File: src/rtl/adc_xbus_readout_if.sv
// DSP external read bus as seen by the ADC readout block: chip select, read strobe,
// address, and the data/enable pair that feeds the top-level xd tri-state pad.
`timescale 1ns/1ps
interface adc_xbus_readout_if;
  logic        zcs2;
  logic        xrd;
  logic [18:0] xa;
  logic [15:0] xd_out;
  logic        xd_oe;

  modport master (
    output zcs2,
    output xrd,
    output xa,
    input  xd_out,
    input  xd_oe
  );

  modport slave (
    input  zcs2,
    input  xrd,
    input  xa,
    output xd_out,
    output xd_oe
  );
endinterface

File: src/rtl/adc_xbus_readout.sv
// ADC sample FIFO with an asynchronous DSP read responder: data pop, fill count and
// status words are returned over xd, and a level interrupt flags a filling FIFO.
`timescale 1ns/1ps
module adc_xbus_readout #(
  parameter int          DEPTH_LOG2 = 8,
  parameter int          THRESH     = 128,
  parameter logic [18:0] ADDR_DATA  = 19'h000A0,
  parameter logic [18:0] ADDR_COUNT = 19'h000A1,
  parameter logic [18:0] ADDR_STAT  = 19'h000A2
) (
  input  logic                  clk,
  input  logic                  reset,
  input  logic                  acq_valid,
  input  logic [11:0]           adc_data,
  adc_xbus_readout_if.slave     bus,
  output logic                  irq,
  output logic [DEPTH_LOG2:0]   fifo_count
);

  localparam int                  DEPTH    = 1 << DEPTH_LOG2;
  localparam logic [DEPTH_LOG2:0] DEPTH_W  = {1'b1, {DEPTH_LOG2{1'b0}}};
  localparam logic [DEPTH_LOG2:0] THRESH_W = THRESH[DEPTH_LOG2:0];

  typedef enum logic [1:0] {
    IDLE    = 2'd0,
    DRIVE   = 2'd1,
    RELEASE = 2'd2
  } state_t;

  state_t state, state_nxt;

  logic zcs2_s1, zcs2_s2, xrd_s1, xrd_s2;
  logic rd_act, rd_act_q, read_start, read_end;

  logic [15:0]           mem [DEPTH];
  logic [15:0]           rd_q;
  logic [DEPTH_LOG2-1:0] wr_ptr, rd_ptr, rd_ptr_nxt;
  logic [3:0]            tag;
  logic                  overflow;
  logic                  full, empty;
  logic                  push_ok, pop, clr_ovf, load_en;
  logic [15:0]           push_word;
  logic [15:0]           load_word;
  logic                  addr_hit;

  logic [18:0]           addr_q;
  logic                  pop_armed;
  logic [15:0]           xd_out_q;
  logic                  xd_oe_q;

  // Synchronizers are left unreset so a strobe already low across reset release
  // is not mistaken for a fresh read start.
  always_ff @(posedge clk) begin
    zcs2_s1 <= bus.zcs2;
    zcs2_s2 <= zcs2_s1;
    xrd_s1  <= bus.xrd;
    xrd_s2  <= xrd_s1;
  end

  assign rd_act = !zcs2_s2 && !xrd_s2;

  always_ff @(posedge clk) begin
    if (reset) rd_act_q <= 1'b1;
    else       rd_act_q <= rd_act;
  end

  assign read_start = rd_act && !rd_act_q;
  assign read_end   = !rd_act && rd_act_q;

  assign full       = (fifo_count == DEPTH_W);
  assign empty      = (fifo_count == '0);
  assign push_word  = {tag, adc_data};
  assign push_ok    = acq_valid && (!full || pop);
  assign rd_ptr_nxt = pop ? rd_ptr + 1'b1 : rd_ptr;

  always_ff @(posedge clk) begin
    if (push_ok) mem[wr_ptr] <= push_word;
  end

  // Prefetch the word the next pop will expose, forwarding a same-cycle write so
  // the head word is valid the moment the count says the FIFO is non-empty.
  always_ff @(posedge clk) begin
    if (push_ok && (wr_ptr == rd_ptr_nxt)) rd_q <= push_word;
    else                                   rd_q <= mem[rd_ptr_nxt];
  end

  always_ff @(posedge clk) begin
    if (reset) begin
      wr_ptr     <= '0;
      rd_ptr     <= '0;
      fifo_count <= '0;
      tag        <= 4'd0;
      overflow   <= 1'b0;
      irq        <= 1'b0;
    end else begin
      if (push_ok)   wr_ptr <= wr_ptr + 1'b1;
      if (pop)       rd_ptr <= rd_ptr + 1'b1;
      if (acq_valid) tag    <= tag + 4'd1;
      case ({push_ok, pop})
        2'b10:   fifo_count <= fifo_count + 1'b1;
        2'b01:   fifo_count <= fifo_count - 1'b1;
        default: fifo_count <= fifo_count;
      endcase
      if (acq_valid && !push_ok) overflow <= 1'b1;
      else if (clr_ovf)          overflow <= 1'b0;
      irq <= (fifo_count >= THRESH_W);
    end
  end

  assign addr_hit = (bus.xa == ADDR_DATA) || (bus.xa == ADDR_COUNT) ||
                    (bus.xa == ADDR_STAT);

  always_comb begin
    load_word = 16'h0000;
    if (bus.xa == ADDR_DATA)       load_word = empty ? 16'h0000 : rd_q;
    else if (bus.xa == ADDR_COUNT) load_word = 16'(fifo_count);
    else if (bus.xa == ADDR_STAT)  load_word = {overflow, empty, full, irq, 3'b000,
                                                9'(fifo_count)};
  end

  always_ff @(posedge clk) begin
    if (reset) state <= IDLE;
    else       state <= state_nxt;
  end

  always_comb begin
    state_nxt = state;
    load_en   = 1'b0;
    pop       = 1'b0;
    clr_ovf   = 1'b0;
    case (state)
      IDLE: begin
        if (read_start && addr_hit) begin
          load_en   = 1'b1;
          state_nxt = DRIVE;
        end
      end
      DRIVE: begin
        if (read_end) state_nxt = RELEASE;
      end
      RELEASE: begin
        state_nxt = IDLE;
        pop       = (addr_q == ADDR_DATA) && pop_armed;
        clr_ovf   = (addr_q == ADDR_STAT);
      end
      default: state_nxt = IDLE;
    endcase
  end

  // pop_armed remembers whether a DATA read actually returned a FIFO word.
  always_ff @(posedge clk) begin
    if (reset) begin
      xd_out_q  <= 16'h0000;
      xd_oe_q   <= 1'b0;
      addr_q    <= '0;
      pop_armed <= 1'b0;
    end else begin
      xd_oe_q <= (state_nxt == DRIVE);
      if (load_en) begin
        xd_out_q  <= load_word;
        addr_q    <= bus.xa;
        pop_armed <= !empty;
      end
    end
  end

  assign bus.xd_out = xd_out_q;
  assign bus.xd_oe  = xd_oe_q;

endmodule

File: src/flat_wrapper.sv
// flat-port wrapper written by rule: the top's interface ports become plain ports
module adc_xbus_readout_flat 
#(
  parameter int          DEPTH_LOG2 = 8,
  parameter int          THRESH     = 128,
  parameter logic [18:0] ADDR_DATA  = 19'h000A0,
  parameter logic [18:0] ADDR_COUNT = 19'h000A1,
  parameter logic [18:0] ADDR_STAT  = 19'h000A2
)
  (clk, reset, acq_valid, adc_data, irq, fifo_count, bus_zcs2, bus_xrd, bus_xa, bus_xd_out, bus_xd_oe);
  adc_xbus_readout_if bus_i ();
  input  logic clk;
  input  logic reset;
  input  logic acq_valid;
  input  logic [11:0] adc_data;
  output logic irq;
  output logic [DEPTH_LOG2:0] fifo_count;
  input wire logic [$bits(bus_i.zcs2)-1:0] bus_zcs2;
  input wire logic [$bits(bus_i.xrd)-1:0] bus_xrd;
  input wire logic [$bits(bus_i.xa)-1:0] bus_xa;
  output wire logic [$bits(bus_i.xd_out)-1:0] bus_xd_out;
  output wire logic [$bits(bus_i.xd_oe)-1:0] bus_xd_oe;
  assign bus_i.zcs2 = bus_zcs2;
  assign bus_i.xrd = bus_xrd;
  assign bus_i.xa = bus_xa;
  assign bus_xd_out = bus_i.xd_out;
  assign bus_xd_oe = bus_i.xd_oe;
  adc_xbus_readout #(.DEPTH_LOG2(DEPTH_LOG2), .THRESH(THRESH), .ADDR_DATA(ADDR_DATA), .ADDR_COUNT(ADDR_COUNT), .ADDR_STAT(ADDR_STAT)) u_core (.clk(clk), .reset(reset), .acq_valid(acq_valid), .adc_data(adc_data), .bus(bus_i), .irq(irq), .fifo_count(fifo_count));
endmodule
File: config.mk
export PLATFORM = ihp-sg13g2
export DESIGN_NAME = adc_xbus_readout_flat
export DESIGN_NICKNAME = d
export VERILOG_FILES = /design/src/rtl/adc_xbus_readout_if.sv /design/src/rtl/adc_xbus_readout.sv /design/src/flat_wrapper.sv
export SDC_FILE = /design/constraint.sdc
export NUM_CORES = 2
export LEC_CHECK = 0
export BUFFER_PORTS_ARGS = -buffer_cell sg13g2_buf_2
export CAP_MARGIN = 40
export CORE_UTILIZATION = 58
export CTS_BUF_LIST = sg13g2_buf_2
export DETAILED_ROUTE_END_ITERATION = 12
export PLACE_DENSITY = 0.79
export SLEW_MARGIN = 25
export SYNTH_ARGS = -nofsm -noshare
export SYNTH_HDL_FRONTEND = slang
export SYNTH_SLANG_ARGS = --single-unit
export TNS_END_PERCENT = 10
File: constraint.sdc
create_clock -name clk -period 4.9 [get_ports clk]
set_input_delay 0.245 -clock clk [delete_from_list [all_inputs] [get_ports clk]]
set_output_delay 0.245 -clock clk [all_outputs]
set_load 0.01 [all_outputs]
==> load_flow_metrics.sql <==
INSERT INTO impl_metrics (metric_group, metric, value, unit) VALUES
('status', 'outcome', 'complete, but fails checks', ''),
('status', 'failed_checks', 'fanout limit', ''),
('detailed_routing', 'drt-initial-drc-count', '8952', ''),
('hold_path', 'destination_of_the_worst_hold_path', 'u_core.zcs2_s2', ''),
('detailed_routing', 'postRouteWirelength', '820000', 'um'),
('timing', 'setup_viol', '0', ''),
('worst_setup_path', 'endpoint_of_the_worst_register_to_register_path', 'u_core.bus.xd_out[12]', ''),
('floorplan', 'design.core.area', '620000', 'um2'),
('timing', 'finalSetupTns', '0', 'ns'),
('timing', 'finalMaxSlewViolations', '0', ''),
('timing', 'holdWs', '0.196', 'ns'),
('synth', 'seq_area_frac_synth', '56.6', '%'),
('detailed_routing', 'routedWlPerCell', '42.8', 'um'),
('timing', 'max_slew.worst_pin.slew', '1.43', 'ns'),
('cts', 'htree_levels', '8', ''),
('grt', 'antenna_violations_before_repair', '24', ''),
('placement', 'routabilityCongestion', '0.585', ''),
('timing', 'report.final.hold_viol_count', '0', ''),
('floorplan', 'tapCellCount', '0', ''),
('power', 'power_density', '156', 'nW/um2'),
('synth', 'synth.distinct_cells', '40', ''),
('floorplan', 'vertical_extent_of_the_die', '825', 'um'),
('power', 'clockPowerShare', '23.7', '%'),
('timing', 'worst_clock_skew', '0.0959', 'ns'),
('power', 'power_switching', '10.2', 'mW'),
('power', 'power.leakage', '16000', 'nW'),
('timing', 'finalCritPeriodShare', '78.8', '%'),
('grt', 'maximum_number_of_pins_on_one_net_before_global_route_repair', '17', ''),
('timing', 'rsz_0062_raised_after_global_routing', 'no', ''),
('cts', 'clkSinkCount', '4178', ''),
('power', 'seq_power_share', '74.0', '%'),
('hold_path', 'hold_path.startpoint', 'u_core.zcs2_s1', ''),
('finish', 'post_layout_nonfiller_instances', '19200', ''),
('hold_path', 'count_of_cells_along_the_worst_hold_path', '0', ''),
('cts', 'clk_transition_reported_paths', '0.07', 'ns'),
('worst_setup_path', 'critical_path_arrival', '4.93', 'ns'),
('synth', 'synth_area_leader_cell', 'sg13g2_dfrbpq_1', ''),
('power', 'internal_power', '52.1', 'mW'),
('timing', 'max_fclk', '259', 'MHz'),
('hold_path', 'hold_path_class', 'flip-flop to flip-flop', ''),
('synth', 'synthDominantCellAreaShare', '56.6', '%'),
('finish', 'final_cell_mix', 'sg13g2_mux2_1, sg13g2_dfrbpq_1, sg13g2_tiehi', ''),
('floorplan', 'dieWidth', '825', 'um'),
('detailed_routing', 'detailroute.via_count', '122000', ''),
('cts', 'clock-root-buffer', 'sg13g2_buf_2', ''),
('cts', 'cts_tree', 'built', ''),
('worst_setup_path', 'path_max_fanout', '8', ''),
('finish', 'stdcell_area', '399000', 'um2'),
('detailed_routing', 'drc_errors', '0', ''),
('power', 'switching_share', '16.4', '%'),
('flow_run', 'drv.max_cap_violation_count', '0', ''),
('synth', 'synth_area_per_inst', '28.5', 'um2'),
('placement', 'port_buffers', '62', ''),
('worst_setup_path', 'start_kind', 'flip-flop', ''),
('worst_setup_path', 'timing.critical_path.to_type', 'flip-flop', ''),
('worst_setup_path', 'type_of_the_worst_setup_path', 'flip-flop to flip-flop', ''),
('finish', 'final_nets', '18700', ''),
('timing', 'max_fanout_violation_count', '4', ''),
('worst_setup_path', 'reg2reg_slack', '1.04', 'ns'),
('floorplan', 'design.die.area', '680000', 'um2'),
('worst_setup_path', 'ff2ff_path_depth', '9', ''),
('power', 'power.share.combinational', '2.2', '%'),
('finish', 'mostFrequentLayoutCell', 'sg13g2_mux2_1', ''),
('finish', 'area_delta_synth_final', '10.2', '%'),
('detailed_routing', 'drt-vias-per-instance', '6.36', ''),
('synth', 'synthesis.area', '362000', 'um2'),
('cts', 'clock_buffer_count_from_cts', '1287', ''),
('cts', 'clock_latency', '1.21', 'ns'),
('grt', 'first_global_vias', '127000', ''),
('cts', 'cts_max_path_buffers', '5', ''),
('worst_setup_path', 'timing.critical_path.required', '5.97', 'ns');
critical path: stages (launching register included):
cell,delay [ns]
sg13g2_dfrbpq_1,0.30
sg13g2_buf_1,0.33
sg13g2_inv_1,0.52
sg13g2_nor2_1,0.87
sg13g2_a221oi_1,0.28
sg13g2_a221oi_1,0.55
sg13g2_nand3_1,0.36
sg13g2_nand2_1,0.09
sg13g2_o21ai_1,0.07
sg13g2_dlygate4sd3_1,0.38
through the flow:
step | util (%) | worst slack, ns
global route | 64.3 | 0.988
finish | 64.3 | 1.04
floorplan | - | 3.10
CTS | 64.3 | 1.18
global placement | 61.7 | 1.45
detailed placement | 61.7 | 1.42
area by class of cell:
type / count / area [um2]
flip-flops and latches: 4178 / 205000
repair buffers: 2019 / 15800
inverters: 35 / 192
tie cells: 4178 / 30300
fillers: 27800 / 222000
clock inverters: 471 / 2600
clock buffers: 1349 / 12200
multi-input cells: 6940 / 133000
diodes: 7 / 38.1
power by group through the flow:
| stage | clock [mW] | sequential [mW] | combinational, mW |
|---|---|---|---|
| 2_1_floorplan | 0 | 46.9 | 0.831 |
| 3_3_place_gp | 0 | 46.9 | 1.26 |
| 3_5_place_dp | 0 | 46.9 | 1.27 |
| 4_1_cts | 14.4 | 46.1 | 1.32 |
| 5_1_grt | 16.0 | 46.0 | 1.54 |
| 6_report | 14.8 | 46.1 | 1.40 |
cells in the mapped netlist (all sizes together):
cell type,instances
a21o,10
a21oi,110
a221oi,75
a22oi,167
and2,90
and3,13
and4,14
buf,1531
dfrbpq,4178
inv,35
mux2,4274
mux4,1054
nand2,181
nand2b,97
nand3,91
nand3b,6
nand4,62
nor2,377
nor2b,46
nor3,54
nor4,38
o21ai,122
or2,17
or3,5
or4,11
tiehi,1
xnor2,15
xor2,11
worst max path at each step:
stage / start / end / slack [ns] / depth (start not counted)
3_5_place_dp: flip-flop / u_core.bus.xd_out[7] / 1.42 / 11
6_report: flip-flop / u_core.bus.xd_out[12] / 1.04 / 9
2_1_floorplan: u_core.addr_q[18] / u_core.mem[35][10] / 3.10 / 14
3_3_place_gp: flip-flop / u_core.bus.xd_out[7] / 1.45 / 11
5_1_grt: flip-flop / u_core.bus.xd_out[8] / 0.99 / 9
4_1_cts: flip-flop / u_core.bus.xd_out[8] / 1.18 / 9
flip-flops by register name, indices dropped and copies added (netlist names), 2 cells and up, named ones only:
name / cells
u_core.mem: 4096
u_core.addr_q: 19
u_core.bus.xd_out: 16
u_core.fifo_count: 9
u_core.rd_ptr: 8
u_core.wr_ptr: 8
u_core.tag: 4
u_core.state: 2
metal layers:
| layer | GRT usage (%) | routed length, um | vias to the layer above |
|---|---|---|---|
| Metal1 | - | - | 58900 |
| Metal2 | 33.3 | 387000 | 58500 |
| Metal3 | 25.2 | 374000 | 4167 |
| Metal4 | 1.99 | 52800 | 342 |
| Metal5 | 0.314 | 6880 | - |
timing repair:
item / in CTS / in global routing
hold buffers: 80 / 7
setup buffers: 0 / 0
endpoints found under the hold margin: 1752 / 17
cells by family (layout without fill, tap and decap cells):
kind of cell           after synthesis  count (layout)  synth area share, %
AO/OA/AOI/OAI                      484             484                 1.42
XOR/XNOR                            26              26                0.104
buffers and inverters             1566            3874                 6.69
flip-flops                        4178            4178                 56.6
multiplexers                      5328            5328                 32.5
other                                1            4185              0.00201
AND/OR/NAND/NOR                   1102            1102                 2.68
(Power assumes the default switching activity.)
